## config.mk

```make
export PLATFORM = asap7
export DESIGN_NAME = cla_pipe_adder_flat
export DESIGN_NICKNAME = d
export VERILOG_FILES = /design/src/rtl/cla_pkg.sv /design/src/rtl/cla_pipe_adder_if.sv /design/src/rtl/cla_tree.sv /design/src/rtl/gp4.sv /design/src/rtl/cla_pipe_adder.sv /design/src/flat_wrapper.sv
export SDC_FILE = /design/constraint.sdc
export NUM_CORES = 1
export LEC_CHECK = 0
export ABC_AREA = 1
export BUFFER_PORTS_ARGS = -buffer_cell BUFx4_ASAP7_75t_R
export CORE_MARGIN = 1
export CORE_UTILIZATION = 54
export CORNER = BC
export CTS_CLUSTER_SIZE = 25
export DETAILED_ROUTE_END_ITERATION = 8
export PLACE_DENSITY = 0.85
export SETUP_SLACK_MARGIN = 15.0
export SLEW_MARGIN = 20
export SYNTH_ARGS = -nofsm -noshare
export SYNTH_HDL_FRONTEND = slang
export SYNTH_HIERARCHICAL = 1
export SYNTH_MINIMUM_KEEP_SIZE = 0
export SYNTH_SLANG_ARGS = --single-unit
```

## constraint.sdc

```tcl
# times in ps, capacitances in fF
create_clock -name clk -period 220 [get_ports clk]
set_input_delay 44 -clock clk [delete_from_list [all_inputs] [get_ports clk]]
set_output_delay 44 -clock clk [all_outputs]
set_load 5 [all_outputs]
```

## src/rtl/cla_pkg.sv

```systemverilog
// Shared constants and elaboration helpers for the pipelined CLA adder.
//   clog4       : number of gp4 tree levels needed to cover n bits
//   width_legal : WIDTH must be a power of 4 the tree supports (4, 16, 64)
//   S1..S3      : stage indices into the pipeline valid vector
package cla_pkg;

  localparam int unsigned NUM_STAGES = 3;
  localparam int unsigned S1 = 0;
  localparam int unsigned S2 = 1;
  localparam int unsigned S3 = 2;

  // Smallest r with 4**r >= n.
  function automatic int unsigned clog4(input int unsigned n);
    int unsigned r = 0;
    longint unsigned v = 1;
    while (v < 64'(n)) begin
      v = v * 4;
      r = r + 1;
    end
    return r;
  endfunction

  function automatic bit width_legal(input int unsigned w);
    return (w == 4) || (w == 16) || (w == 64);
  endfunction

endpackage

```

## src/rtl/cla_pipe_adder_if.sv

```systemverilog
// Operand/result handshake bundle for cla_pipe_adder.
//   in_valid/in_ready   : operand beat handshake (a, b, cin, sub)
//   out_valid/out_ready : result handshake (sum, cout, ovf, gout, pout)
// master drives operands and consumes results; slave is the adder.
interface cla_pipe_adder_if #(
  parameter int unsigned WIDTH = 16
) ();

  logic             in_valid;
  logic             in_ready;
  logic [WIDTH-1:0] a;
  logic [WIDTH-1:0] b;
  logic             cin;
  logic             sub;
  logic             out_valid;
  logic             out_ready;
  logic [WIDTH-1:0] sum;
  logic             cout;
  logic             ovf;
  logic             gout;
  logic             pout;

  modport master (
    output in_valid, a, b, cin, sub, out_ready,
    input  in_ready, out_valid, sum, cout, ovf, gout, pout
  );

  modport slave (
    input  in_valid, a, b, cin, sub, out_ready,
    output in_ready, out_valid, sum, cout, ovf, gout, pout
  );

endinterface

```

## src/rtl/cla_tree.sv

```systemverilog
// Combinational multi-level lookahead tree built from gp4 cells.
//   g, p : per-bit generate/propagate
//   c0   : carry into bit 0
//   c    : c[i] = carry into bit i, c[WIDTH] = carry out of the MSB
//   gout/pout : full-width group generate/propagate (independent of c0)
module cla_tree
  import cla_pkg::*;
#(
  parameter int unsigned WIDTH = 16
) (
  input  logic [WIDTH-1:0] g,
  input  logic [WIDTH-1:0] p,
  input  logic             c0,
  output logic [WIDTH:0]   c,
  output logic             gout,
  output logic             pout
);

  localparam int unsigned LEVELS = clog4(WIDTH);

  // Level k reduces 4*CELLS group signals to CELLS; group carries
  // computed one level up come back down as each cell's cin.
  for (genvar k = 0; k < LEVELS; k++) begin : g_lvl
    localparam int unsigned CELLS = WIDTH >> (2 * (k + 1));

    logic [4*CELLS-1:0] gin_l;
    logic [4*CELLS-1:0] pin_l;
    logic [4*CELLS-1:0] ci;
    logic [CELLS-1:0]   go;
    logic [CELLS-1:0]   po;
    logic [CELLS-1:0]   cc;

    if (k == 0) begin : g_leaf
      assign gin_l = g;
      assign pin_l = p;
    end else begin : g_node
      assign gin_l = g_lvl[k-1].go;
      assign pin_l = g_lvl[k-1].po;
    end

    if (k == LEVELS - 1) begin : g_root
      assign cc = c0;
    end else begin : g_inner
      assign cc = g_lvl[k+1].ci;
    end

    for (genvar i = 0; i < CELLS; i++) begin : g_cell
      gp4 u_gp4 (
        .gin  (gin_l[4*i +: 4]),
        .pin  (pin_l[4*i +: 4]),
        .cin  (cc[i]),
        .gout (go[i]),
        .pout (po[i]),
        .cout (ci[4*i+1 +: 3])
      );
      assign ci[4*i] = cc[i];
    end
  end

  assign gout = g_lvl[LEVELS-1].go[0];
  assign pout = g_lvl[LEVELS-1].po[0];
  assign c    = {gout | (pout & c0), g_lvl[0].ci};

endmodule

```

## src/rtl/gp4.sv

```systemverilog
// 4-bit group generate/propagate cell with internal lookahead carries.
//   gin/pin : generate/propagate of the four children (bit 0 = LSB)
//   cin     : carry into the group
//   gout    : group generate, pout: group propagate
//   cout    : carries into children 1..3 (cout[0] -> child 1)
module gp4 (
  input  logic [3:0] gin,
  input  logic [3:0] pin,
  input  logic       cin,
  output logic       gout,
  output logic       pout,
  output logic [2:0] cout
);

  assign cout[0] = gin[0] | (pin[0] & cin);
  assign cout[1] = gin[1] | (pin[1] & gin[0]) | (pin[1] & pin[0] & cin);
  assign cout[2] = gin[2] | (pin[2] & gin[1]) | (pin[2] & pin[1] & gin[0])
                 | (pin[2] & pin[1] & pin[0] & cin);

  assign gout = gin[3] | (pin[3] & gin[2]) | (pin[3] & pin[2] & gin[1])
              | (pin[3] & pin[2] & pin[1] & gin[0]);
  assign pout = &pin;

endmodule

```

## src/rtl/cla_pipe_adder.sv

```systemverilog
// Three-stage pipelined carry-lookahead adder/subtractor.
//   clk, rst : rising-edge clock, asynchronous active-high reset
//   bus      : slave side of cla_pipe_adder_if (operands in, results out)
// S1 forms per-bit g/p, S2 registers the tree carries, S3 registers the
// result. One global advance moves all stages; results hold under stall.
module cla_pipe_adder
  import cla_pkg::*;
#(
  parameter int unsigned WIDTH = 16
) (
  input  logic                 clk,
  input  logic                 rst,
  cla_pipe_adder_if.slave      bus
);

  localparam int unsigned MSB = WIDTH - 1;

  if (!width_legal(WIDTH)) begin : g_bad_width
    $error("cla_pipe_adder: WIDTH must be 4, 16 or 64");
  end

  logic                  adv;
  logic [NUM_STAGES-1:0] vld;

  logic [WIDTH-1:0] b_eff;
  logic             c0_in;

  logic [WIDTH-1:0] s1_g;
  logic [WIDTH-1:0] s1_p;
  logic             s1_c0;
  logic             s1_a_msb;
  logic             s1_b_msb;

  logic [WIDTH:0]   tree_c;
  logic             tree_g;
  logic             tree_p;

  logic [WIDTH:0]   s2_c;
  logic [WIDTH-1:0] s2_p;
  logic             s2_gout;
  logic             s2_pout;
  logic             s2_a_msb;
  logic             s2_b_msb;

  logic [WIDTH-1:0] sum_nxt;

  logic [WIDTH-1:0] sum_q;
  logic             cout_q;
  logic             ovf_q;
  logic             gout_q;
  logic             pout_q;

  // Stall only when a result is waiting and downstream refuses it.
  assign adv          = !vld[S3] || bus.out_ready;
  assign bus.in_ready = adv;

  // Subtraction is a + ~b + 1; cin is overridden in that mode.
  assign b_eff = bus.sub ? ~bus.b : bus.b;
  assign c0_in = bus.sub | bus.cin;

  always_ff @(posedge clk or posedge rst) begin
    if (rst) begin
      vld <= '0;
    end else if (adv) begin
      vld[S1] <= bus.in_valid;
      vld[S2] <= vld[S1];
      vld[S3] <= vld[S2];
    end
  end

  // S1: per-bit generate/propagate.
  always_ff @(posedge clk or posedge rst) begin
    if (rst) begin
      s1_g     <= '0;
      s1_p     <= '0;
      s1_c0    <= 1'b0;
      s1_a_msb <= 1'b0;
      s1_b_msb <= 1'b0;
    end else if (adv && bus.in_valid) begin
      s1_g     <= bus.a & b_eff;
      s1_p     <= bus.a ^ b_eff;
      s1_c0    <= c0_in;
      s1_a_msb <= bus.a[MSB];
      s1_b_msb <= b_eff[MSB];
    end
  end

  cla_tree #(
    .WIDTH (WIDTH)
  ) u_tree (
    .g    (s1_g),
    .p    (s1_p),
    .c0   (s1_c0),
    .c    (tree_c),
    .gout (tree_g),
    .pout (tree_p)
  );

  // S2: carry vector from the lookahead tree.
  always_ff @(posedge clk or posedge rst) begin
    if (rst) begin
      s2_c     <= '0;
      s2_p     <= '0;
      s2_gout  <= 1'b0;
      s2_pout  <= 1'b0;
      s2_a_msb <= 1'b0;
      s2_b_msb <= 1'b0;
    end else if (adv && vld[S1]) begin
      s2_c     <= tree_c;
      s2_p     <= s1_p;
      s2_gout  <= tree_g;
      s2_pout  <= tree_p;
      s2_a_msb <= s1_a_msb;
      s2_b_msb <= s1_b_msb;
    end
  end

  assign sum_nxt = s2_p ^ s2_c[WIDTH-1:0];

  // S3: result registers; bubbles leave the last result in place.
  always_ff @(posedge clk or posedge rst) begin
    if (rst) begin
      sum_q  <= '0;
      cout_q <= 1'b0;
      ovf_q  <= 1'b0;
      gout_q <= 1'b0;
      pout_q <= 1'b0;
    end else if (adv && vld[S2]) begin
      sum_q  <= sum_nxt;
      cout_q <= s2_c[WIDTH];
      ovf_q  <= (s2_a_msb == s2_b_msb) && (sum_nxt[MSB] != s2_a_msb);
      gout_q <= s2_gout;
      pout_q <= s2_pout;
    end
  end

  assign bus.out_valid = vld[S3];
  assign bus.sum       = sum_q;
  assign bus.cout      = cout_q;
  assign bus.ovf       = ovf_q;
  assign bus.gout      = gout_q;
  assign bus.pout      = pout_q;

endmodule

```

## src/flat_wrapper.sv

```systemverilog
// flat-port wrapper written by rule: the top's interface ports become plain ports
module cla_pipe_adder_flat import cla_pkg::*;
#(
  parameter int unsigned WIDTH = 16
)
  (clk, rst, bus_in_valid, bus_a, bus_b, bus_cin, bus_sub, bus_out_ready, bus_in_ready, bus_out_valid, bus_sum, bus_cout, bus_ovf, bus_gout, bus_pout);
  cla_pipe_adder_if #(.WIDTH(WIDTH)) bus_i ();
  input  logic clk;
  input  logic rst;
  input wire logic [$bits(bus_i.in_valid)-1:0] bus_in_valid;
  input wire logic [$bits(bus_i.a)-1:0] bus_a;
  input wire logic [$bits(bus_i.b)-1:0] bus_b;
  input wire logic [$bits(bus_i.cin)-1:0] bus_cin;
  input wire logic [$bits(bus_i.sub)-1:0] bus_sub;
  input wire logic [$bits(bus_i.out_ready)-1:0] bus_out_ready;
  output wire logic [$bits(bus_i.in_ready)-1:0] bus_in_ready;
  output wire logic [$bits(bus_i.out_valid)-1:0] bus_out_valid;
  output wire logic [$bits(bus_i.sum)-1:0] bus_sum;
  output wire logic [$bits(bus_i.cout)-1:0] bus_cout;
  output wire logic [$bits(bus_i.ovf)-1:0] bus_ovf;
  output wire logic [$bits(bus_i.gout)-1:0] bus_gout;
  output wire logic [$bits(bus_i.pout)-1:0] bus_pout;
  assign bus_i.in_valid = bus_in_valid;
  assign bus_i.a = bus_a;
  assign bus_i.b = bus_b;
  assign bus_i.cin = bus_cin;
  assign bus_i.sub = bus_sub;
  assign bus_i.out_ready = bus_out_ready;
  assign bus_in_ready = bus_i.in_ready;
  assign bus_out_valid = bus_i.out_valid;
  assign bus_sum = bus_i.sum;
  assign bus_cout = bus_i.cout;
  assign bus_ovf = bus_i.ovf;
  assign bus_gout = bus_i.gout;
  assign bus_pout = bus_i.pout;
  cla_pipe_adder #(.WIDTH(WIDTH)) u_core (.clk(clk), .rst(rst), .bus(bus_i));
endmodule
```

==> metrics.txt, run 1 <==
worst skew pair latency 49 ps; routed wl M3 about 550 um; first-pass GRT wire length roughly 2.0 mm; Site Rows between 40 and 50; fmax about 5200 MHz; Max Slew Vio Count 0; max-cap viol count 0; vias in the first global route 4433; Leak 44.84 nW; share of cells above drive strength 1 0.2410; sequential area share after synthesis 0.4582; Die ar. 197.8 um2; Final Hold Viols 0; drc violations 0; Total Wirelength approximately 1.1 mm; area grow syn2layout 17.75%; YS warnings 39; CP arrival 150 ps; GRT Total Usage 0.07751; Pwr Density ~33000 mW/mm2; Period Utilization, post-route 0.8804; Reg-to-Reg End u_core/s2_c[11]$_DFFE_PP0P_; DRT M2 WL around 440 um; Layout Nets 730; vias 4597; Post-CTS Resized 0; DP Worst Slack approximately 36 ps; initial DRC count between 70 and 80; # setup viols final 0; crit path kind register to output port; R2R depth 9; Startpoint Class register; # Post-CTS Setup Buffers 2; Synth Register Bits 95; Min-Delay Path Class primary input to register; # IOs 60; Final min period about 190 ps; Routed wire per std cell roughly 1.5 um; worst-path fanout max 3; diode count 0; Avg Inst Size Synth around 0.15 um2; H-tree depth 3; Util after Layout 0.6499; CTS buffer count 9; Initial Utilization 0.5519; I/O Buffers 59; Mapped Cells between 500 and 600; remaining global-route overflow 0; Critical Path End bus_in_ready; Reg2Reg Setup Slack approximately 30 ps; cts hold-fix bufs 0; Worst IR Drop VDD 7.518 mV; CTS sink cnt 95; worst setup path startpoint u_core/vld[2]$_DFFE_PP0P_; RSZ-0062 raised after global routing false; First-pass DRT Iterations 3; dpl hpwl 924 um; Setup crit end kind output port; final antenna-violating net count 0; M4 routed WL 112 um; most frequent cells in the layout 96 x OAI21x1, 95 x DFFASRHQNx1, 95 x TIEHIx1; fill cell count about 700; worst-margin pin slew between 80 and 90 ps; slew margin rel. 0.7390; worst hold start bus_cin; commonest non-fill, non-tap cell in the layout OAI21x1; Setup WS post-layout between 20 and 30 ps; Reg clk slew, reported paths about 22 ps; largest net degree at the start of global routing 40; Max Clock Skew about 3.8 ps; core box area about 140 um2; reg-to-reg startpoint u_core/s1_p[6]$_DFFE_PP0P_; Placer Congestion 0.5667; Yosys cell types 17; CP required between 150 and 200 ps; DR vias/cell between 5 and 6; Worst Hold Depth 3; die width 14.06 um; setup TNS 0 ps; run status finished clean; Root Buffer BUFx4; Max Buffers Root-to-Sink 2; DIE HEIGHT between 10 and 15 um; CTS tree done; Post-Syn Area 78.60 um2
[routing by layer]
metal / GRT usage / part of all wire
M4: 0.02104 / 0.098
M7: 0 / 0
M3: 0.1497 / 0.48
M2: 0.1824 / 0.38
M6: 0 / 0
M5: 0.02893 / 0.033
[cell usage after synthesis, drive strengths merged]
cell       instances  share of area
OAI21             96           0.14
TIEHI              1        0.00056
XNOR2             31          0.063
NAND2             98           0.11
AND2              17          0.019
AO21               1         0.0011
XOR2              17          0.035
BUF               22          0.026
OA21               5         0.0065
AOI21             33          0.049
NOR2              33          0.037
DFFASRHQN         95           0.46
INV               89          0.050
[where the power goes]
part | internal, mW | switching (mW) | leakage [nW]
clock network | 0.136 | 0.231 | 1.23
registers | 1.01 | 0.191 | 11.1
logic | 0.656 | 0.860 | 32.5
[logic make-up after synthesis]
family | synth area share
other cells | 0.0005565
simple gates | 0.1684
xor+xnor | 0.09794
compound gates | 0.1990
buf+inv | 0.07587
flops | 0.4582
[layout make-up]
type	count	area [um2]	area share
multi-input cells	331	36.64	0.3959
flip-flops and latches	95	36.01	0.3891
repair buffers	71	7.596	0.08207
tie cells	95	4.155	0.04490
inverters	89	3.966	0.04285
well taps	88	2.566	0.02773
clock buffers	10	1.094	0.01181
clock inverters	6	0.5249	0.005671
[registers in the layout, indices dropped and copies added (netlist names)]
signal,count
u_core/bus.cout,1
u_core/s1_p,16
u_core/s2_p,16
u_core/s1_b_msb,1
u_core/bus.sum,16
u_core/s1_a_msb,1
u_core/s1_c0,1
u_core/bus.gout,1
u_core/bus.ovf,1
u_core/s2_pout,1
u_core/vld,3
u_core/bus.pout,1
u_core/s2_b_msb,1
u_core/s2_gout,1
u_core/s2_a_msb,1
u_core/s1_g,16
u_core/s2_c,17
[per-stage QoR]
stage / hold WS [ps] / std cells / area [um2] / power (mW)
3_5_place_dp: 39.22 / 767 / 90.76 / 2.743
4_1_cts: 10.33 / 785 / 92.55 / 3.101
3_3_place_gp: 38.28 / 767 / 90.76 / 2.720
6_report: 11.02 / 785 / 92.55 / 3.086
5_1_grt: 8.711 / 785 / 92.55 / 3.200
2_1_floorplan: 36.88 / 632 / 82.73 / 2.485
[how the worst min path moves through the flow]
stage	to	slack, ps
final	u_core/s1_c0$_DFFE_PP0P_	11
after global routing	u_core/s1_p[3]$_DFFE_PP0P_	9
after CTS	u_core/s1_p[0]$_DFFE_PP0P_	10
after detailed placement	u_core/s1_c0$_DFFE_PP0P_	39
after global placement	u_core/bus.sum[15]$_DFFE_PP0P_	38
after floorplan	u_core/s1_c0$_DFFE_PP0P_	37
[worst max-delay path, stage by stage, from the launching register on]
cell and delay [ps]:
DFFASRHQNx1 48, NOR2x1 13, INVx1 14, BUFx4 25
Note: power is estimated with default switching activity, not from simulation.
==> run 2, diff against run 1 <==
--- a/config.mk
+++ b/config.mk
@@ -12,7 +12,7 @@
 export CORNER = BC
 export CTS_CLUSTER_SIZE = 25
 export DETAILED_ROUTE_END_ITERATION = 8
-export PLACE_DENSITY = 0.85
+export PLACE_DENSITY = 0.78
 export SETUP_SLACK_MARGIN = 15.0
 export SLEW_MARGIN = 20
 export SYNTH_ARGS = -nofsm -noshare
==> metrics.txt, run 2 (synthesized netlist as in run 1, its figures left out) <==
run status finished clean; area grow syn2layout 18.31%; Leak 45.12 nW (+0.64%); Worst IR Drop VDD 7.324 mV (-2.6%); core box area 142.4 um2 (unchanged); Reg clk slew, reported paths 22 ps (about the same); fill cell count 754 (+7.1%); drc violations 0 (unchanged); M4 routed WL 110 um (-1.8%); Max Buffers Root-to-Sink 2 (unchanged); cts hold-fix bufs 0 (unchanged); first-pass GRT wire length 1.961 mm (-2.0%); largest net degree at the start of global routing 43 (+7.5%); Startpoint Class register; fmax 5138 MHz (-0.48%); share of cells above drive strength 1 0.2410 (unchanged); most frequent cells in the layout 96 x OAI21x1, 95 x DFFASRHQNx1, 95 x TIEHIx1; CP required 176 ps (about the same); Die ar. 197.8 um2 (unchanged); worst-path fanout max 3 (unchanged); Routed wire per std cell 1.437 um (-1.7%); First-pass DRT Iterations 2 (-1); # setup viols final 0 (unchanged); Setup WS post-layout 25.38 ps (-0.9290 ps); Placer Congestion 0.5583 (-1.5%); CP arrival 151 ps (about the same); DIE HEIGHT 14.06 um (unchanged); commonest non-fill, non-tap cell in the layout OAI21x1; vias 4566 (-0.67%); remaining global-route overflow 0 (unchanged); Max Slew Vio Count 0 (unchanged); Period Utilization, post-route 0.8846 (+0.004223); max reg flops 17 (unchanged); GRT Total Usage 0.07535 (-0.002164); Final min period 194.6 ps (+0.9290 ps); routed wl M3 535 um (-3.4%); Pwr Density 33700 mW/mm2 (+1.1%); CTS tree done; worst-margin pin slew 82.73 ps (-0.8073 ps); Site Rows 44 (unchanged); initial DRC count 70 (-11%); Reg area 36.01 um2 (unchanged); CTS sink cnt 95 (unchanged); multi-input logic area 36.64 um2 (unchanged); RSZ-0062 raised after global routing false; max-cap viol count 0 (unchanged); vias in the first global route 4323 (-2.5%); Total Wirelength 1.128 mm (-1.7%); I/O Buffers 59 (unchanged); Biggest register u_core/s2_c; Final Hold Viols 0 (unchanged); H-tree depth 3 (unchanged); CTS buffer count 9 (unchanged); Post-CTS Resized 0 (unchanged); worst skew pair latency 49 ps (about the same); DR vias/cell 5.817 (-0.67%); Setup crit end kind output port; Initial Utilization 0.5519 (unchanged); crit path kind register to output port; Root Buffer BUFx4; setup TNS 0 ps (unchanged); dpl hpwl 909.8 um (-1.5%); die width 14.06 um (unchanged); diode count 0 (unchanged); # IOs 60 (unchanged); Layout Nets 730 (unchanged); DP Worst Slack 38.82 ps (+2.803 ps); slew margin rel. 0.7415 (+0.002522); final antenna-violating net count 0 (unchanged); Min-Delay Path Class primary input to async pin; DRT M2 WL 445 um (+0.91%); Max Clock Skew 3.882 ps (+0.03633 ps); # Post-CTS Setup Buffers 1 (-1)
## run 2: cell count changes in the layout (fill, tap and decap cells not counted), sizes merged
| cell | previous run | this run |
|---|---|---|
| CKINVDC | 0 | 1 |
| INV | 95 | 92 |
| BUF | 81 | 83 |
## run 2: layout make-up
cell class | instances | share of cell area
Multi-Input combinational cell | 331 | 0.3940
Sequential cell | 95 | 0.3873
Timing Repair Buffer | 71 | 0.08043
Tie cell | 95 | 0.04468
Inverter | 89 | 0.04265
Tap cell | 88 | 0.02759
Clock buffer | 12 | 0.01678
Clock inverter | 4 | 0.006585
## run 2: worst max-delay path, stage by stage (launching register included)
cell,delay [ps]
DFFASRHQNx1,50
NOR2x1,13
INVx1,14
BUFx4,25
## run 2: path summary, 6_finish.rpt
path	startpoint	slack, ps	depth (start not counted)	endpoint
min	rst	9	2	u_core/bus.sum[9]$_DFFE_PP0P_
max in group asynchronous	rst	142	3	u_core/s1_g[12]$_DFFE_PP0P_
min in group clk	bus_cin	11	3	u_core/s1_c0$_DFFE_PP0P_
max	u_core/vld[2]$_DFFE_PP0P_	25	3	bus_in_ready
min reg2reg	u_core/bus.sum[15]$_DFFE_PP0P_	39	1	u_core/bus.sum[15]$_DFFE_PP0P_
max reg2reg	u_core/s1_p[1]$_DFFE_PP0P_	34	9	u_core/s2_c[7]$_DFFE_PP0P_
## run 2: report_power, final
group / switching (mW) / internal, mW / total (mW)
sequential: 0.190 / 1.01 / 1.20
combinational: 0.855 / 0.651 / 1.51
clock: 0.232 / 0.195 / 0.427
## run 2: per-layer routing
metal	vias up	part of all wire	global-route usage
M2	2484	0.39	0.1848
M1	1853	-	-
M5	0	0.032	0.02471
M3	198	0.47	0.1388
M4	31	0.098	0.02448
M7	-	0	0
M6	0	0	0
## run 2: through the flow
stage | cells | instance area [um2] | utilization | power [mW] | hold WS, ps
after global routing | 785 | 92.99 | 0.6529 | 3.249 | 8.532
after global placement | 768 | 90.73 | 0.6371 | 2.717 | 38.31
after detailed placement | 768 | 90.73 | 0.6371 | 2.739 | 38.75
after floorplan | 632 | 82.73 | - | 2.485 | 36.88
final | 785 | 92.99 | 0.6529 | 3.134 | 9.137
after CTS | 785 | 92.99 | 0.6529 | 3.152 | 9.996
==> run 3, diff against run 2 <==
--- a/config.mk
+++ b/config.mk
@@ -7,16 +7,17 @@
 export LEC_CHECK = 0
 export ABC_AREA = 1
 export BUFFER_PORTS_ARGS = -buffer_cell BUFx4_ASAP7_75t_R
+export CELL_PAD_IN_SITES_DETAIL_PLACEMENT = 2
+export CELL_PAD_IN_SITES_GLOBAL_PLACEMENT = 2
 export CORE_MARGIN = 1
-export CORE_UTILIZATION = 54
+export CORE_UTILIZATION = 37
 export CORNER = BC
 export CTS_CLUSTER_SIZE = 25
 export DETAILED_ROUTE_END_ITERATION = 8
-export PLACE_DENSITY = 0.78
+export GPL_TIMING_DRIVEN = 0
+export PLACE_DENSITY_LB_ADDON = 0.1
 export SETUP_SLACK_MARGIN = 15.0
 export SLEW_MARGIN = 20
 export SYNTH_ARGS = -nofsm -noshare
 export SYNTH_HDL_FRONTEND = slang
-export SYNTH_HIERARCHICAL = 1
-export SYNTH_MINIMUM_KEEP_SIZE = 0
 export SYNTH_SLANG_ARGS = --single-unit
==> metrics.txt, run 3 <==
run status finished clean; cts hold-fix bufs 0 (unchanged); Yosys cell types 28 (+11); leading area contributor after synthesis DFFASRHQNx1; fill cell count 1177 (+56%); largest net degree at the start of global routing 50 (+16%); RSZ-0062 raised after global routing false; Switching Share 0.3773 (-0.03019); Die ar. 252.3 um2 (+28%); Pwr Density 35030 mW/mm2 (+3.9%); Initial Utilization 0.3747 (-0.1772); GRT Total Usage 0.07455 (-0.0007919); Reg clk slew, reported paths 21 ps (about the same); Top Metal Used M5; CP peak stage delay 51 ps (about the same); area share of the largest cell type after synthesis 0.5049 (+0.04673); Final Non-Filler Cells 729 (-7.1%); CP required 255 ps (+79 ps); Leak 39.36 nW (-13%); routed wl M3 697 um (+30%); Seq pwr share 0.404 (+0.021); Placer Congestion 0.5406 (-3.2%); synth cell count leaders 95 x DFFASRHQNx1, 61 x NOR2x1, 57 x AO21x1; slowest CP cell DFFASRHQNx1; count leader, synth DFFASRHQNx1; # setup viols final 0 (unchanged); final antenna-violating net count 0 (unchanged); DIE HEIGHT 15.88 um (+13%); Final min period 193.7 ps (-0.9222 ps); CTS buffer count 9 (unchanged); Top FF cell, synth DFFASRHQNx1; placed instance area 84.68 um2 (-6.7%); diode count 0 (unchanged); total power 3.042 mW (-2.9%); first-pass GRT wire length 2.321 mm (+18%); sequential area share after synthesis 0.5049 (+0.04673); DR vias/cell 6.259 (+7.6%); # IOs 60 (unchanged); CP arrival 229 ps (+78 ps); First-pass DRT Iterations 4 (+2); max reg flops 17 (unchanged); Max Buffers Root-to-Sink 2 (unchanged); CTS sink cnt 95 (unchanged); Mapped Cells 456 (-15%); Biggest register u_core.s2_c; YS warnings 1 (-97%); setup TNS 0 ps (unchanged); core box area 190.4 um2 (+34%); worst-margin pin slew 118.8 ps (+36.11 ps); DRT M2 WL 624 um (+40%); Startpoint Class register; Period Utilization, post-route 0.8804 (-0.004192); remaining global-route overflow 0 (unchanged); switching power total 1.148 mW (-10%); most frequent cells in the layout 95 x DFFASRHQNx1, 95 x TIEHIx1, 67 x BUFx4; Final Hold Viols 0 (unchanged); Routed wire per std cell 1.985 um (+38%); Site Rows 51 (+16%); H-tree depth 3 (unchanged); critical-path cell list NOR2x2, BUFx3, NOR2x2, INVx2, BUFx3, BUFx6f, OAI21x1; Max Slew Vio Count 0 (unchanged); dpl hpwl 1.111 mm (+22%); max-cap viol count 0 (unchanged); Layout Nets 660 (-9.6%); Comb pwr share 0.455 (-0.026); async set-reset flop share out of synthesis 1.000 (unchanged); final std cell area, no fill 86.85 um2 (-6.6%); slew margin rel. 0.6286 (-0.1128); Post-Syn Area 71.33 um2 (-9.3%); I/O Buffers 58 (-1.7%); die width 15.88 um (+13%); initial DRC count 65 (-7.1%); Placed Instances 711 (-7.4%); drc violations 0 (unchanged); worst-path fanout max 10 (+7); Total Wirelength 1.447 mm (+28%); clock group share of total power 0.141 (+0.005); fmax 5163 MHz (+0.48%); vias 4563 (-0.066%); Synth Register Bits 95 (unchanged); M4 routed WL 78 um (-29%); CTS tree done; Avg Inst Size Synth 0.1564 um2 (+7.1%); P_int 1.894 mW (+2.0%); vias in the first global route 4563 (+5.6%); share of cells above drive strength 1 0.2855 (+0.04445); Synth area leaders DFFASRHQNx1 50%, NOR2x1 7.5%, XOR2x2 7.2%; Max Clock Skew 3.974 ps (+0.09156 ps); crit path kind register to register; Worst IR Drop VDD 6.294 mV (-14%); Setup crit end kind register; area grow syn2layout 21.77%; worst skew pair latency 49 ps (about the same); Min-Delay Path Class primary input to register; Root Buffer BUFx4
==> run 3: changes by cell type after synthesis, sizes merged, moves of 18 or more <==
| cell | previous run | this run |
|---|---|---|
| NAND2 | 98 | 13 |
| AO21 | 1 | 65 |
| OAI21 | 96 | 39 |
| INV | 89 | 56 |
| NOR2 | 33 | 64 |
| XNOR2 | 31 | 0 |
| AOI21 | 33 | 15 |
==> run 3: area by class of cell <==
cell class,count,area [um2],area share
buffer,19,1.910,0.02199
tie,95,4.155,0.04784
clock buffer,15,1.881,0.02166
inverter,56,2.566,0.02955
timing repair buffer,62,6.503,0.07487
clock inverter,1,0.08748,0.001007
sequential,95,36.01,0.4146
tap,102,2.974,0.03425
multi-input combinational,284,30.76,0.3542
==> run 3: cells by family after synthesis <==
family / after synthesis / share of synthesized area
buf+inv: 76 / 0.06316
compound gates: 159 / 0.2402
xor+xnor: 32 / 0.07195
simple gates: 93 / 0.1192
other cells: 1 / 0.0006132
flops: 95 / 0.5049
==> run 3: worst max-delay path: cells and delay by family, from the launching register on <==
kind	cells	cell delay, ps
flops	1	51
buf+inv	4	77
compound gates	1	11
simple gates	2	31
==> run 3: layer usage <==
layer | vias to the layer above | global-route usage
M4 | 33 | 0.01553
M6 | 0 | 0
M7 | - | 0
M3 | 156 | 0.1503
M1 | 1714 | -
M2 | 2660 | 0.1726
M5 | 0 | 0.02665
==> run 3: path summary, 6_finish.rpt <==
path                                                  from                              to  slack (ps)  depth (start not counted)
worst max-delay path             u_core.vld[2]$_DFFE_PP0P_      u_core.s2_p[1]$_DFFE_PP0P_          26                          7
worst min-delay path                              bus_a[3]      u_core.s1_p[3]$_DFFE_PP0P_          10                          3
worst max register to register   u_core.vld[2]$_DFFE_PP0P_      u_core.s2_p[1]$_DFFE_PP0P_          26                          7
worst min register to register  u_core.bus.ovf$_DFFE_PP0P_      u_core.bus.ovf$_DFFE_PP0P_          40                          1
max in group asynchronous                              rst      u_core.s1_p[2]$_DFFE_PP0P_         127                          3
min in group asynchronous                              rst  u_core.bus.sum[11]$_DFFE_PP0P_          17                          2
==> run 3: per-stage QoR <==
stage / hold WS, ps / setup WS [ps] / util
2_1_floorplan: 37.84 / 61.48 / -
6_report: 10.35 / 26.30 / 0.4563
3_5_place_dp: 39.85 / 26.17 / 0.4449
3_3_place_gp: 39.51 / 26.59 / 0.4431
4_1_cts: 8.497 / 26.32 / 0.4563
5_1_grt: 6.545 / 18.23 / 0.4563
==> run 3: repair_timing <==
action | in CTS | in global routing
setup buffers | 3 | 0
setup endpoints to repair | 1 | 0
gates resized for setup | 1 | 0
==> run 3: power groups by stage <==
stage / registers, mW / clock network, mW / logic, mW
after floorplan: 1.22 / 0 / 1.13
after global placement: 1.25 / 0 / 1.37
after detailed placement: 1.25 / 0 / 1.38
after CTS: 1.23 / 0.436 / 1.40
after global routing: 1.25 / 0.452 / 1.45
final: 1.23 / 0.428 / 1.38
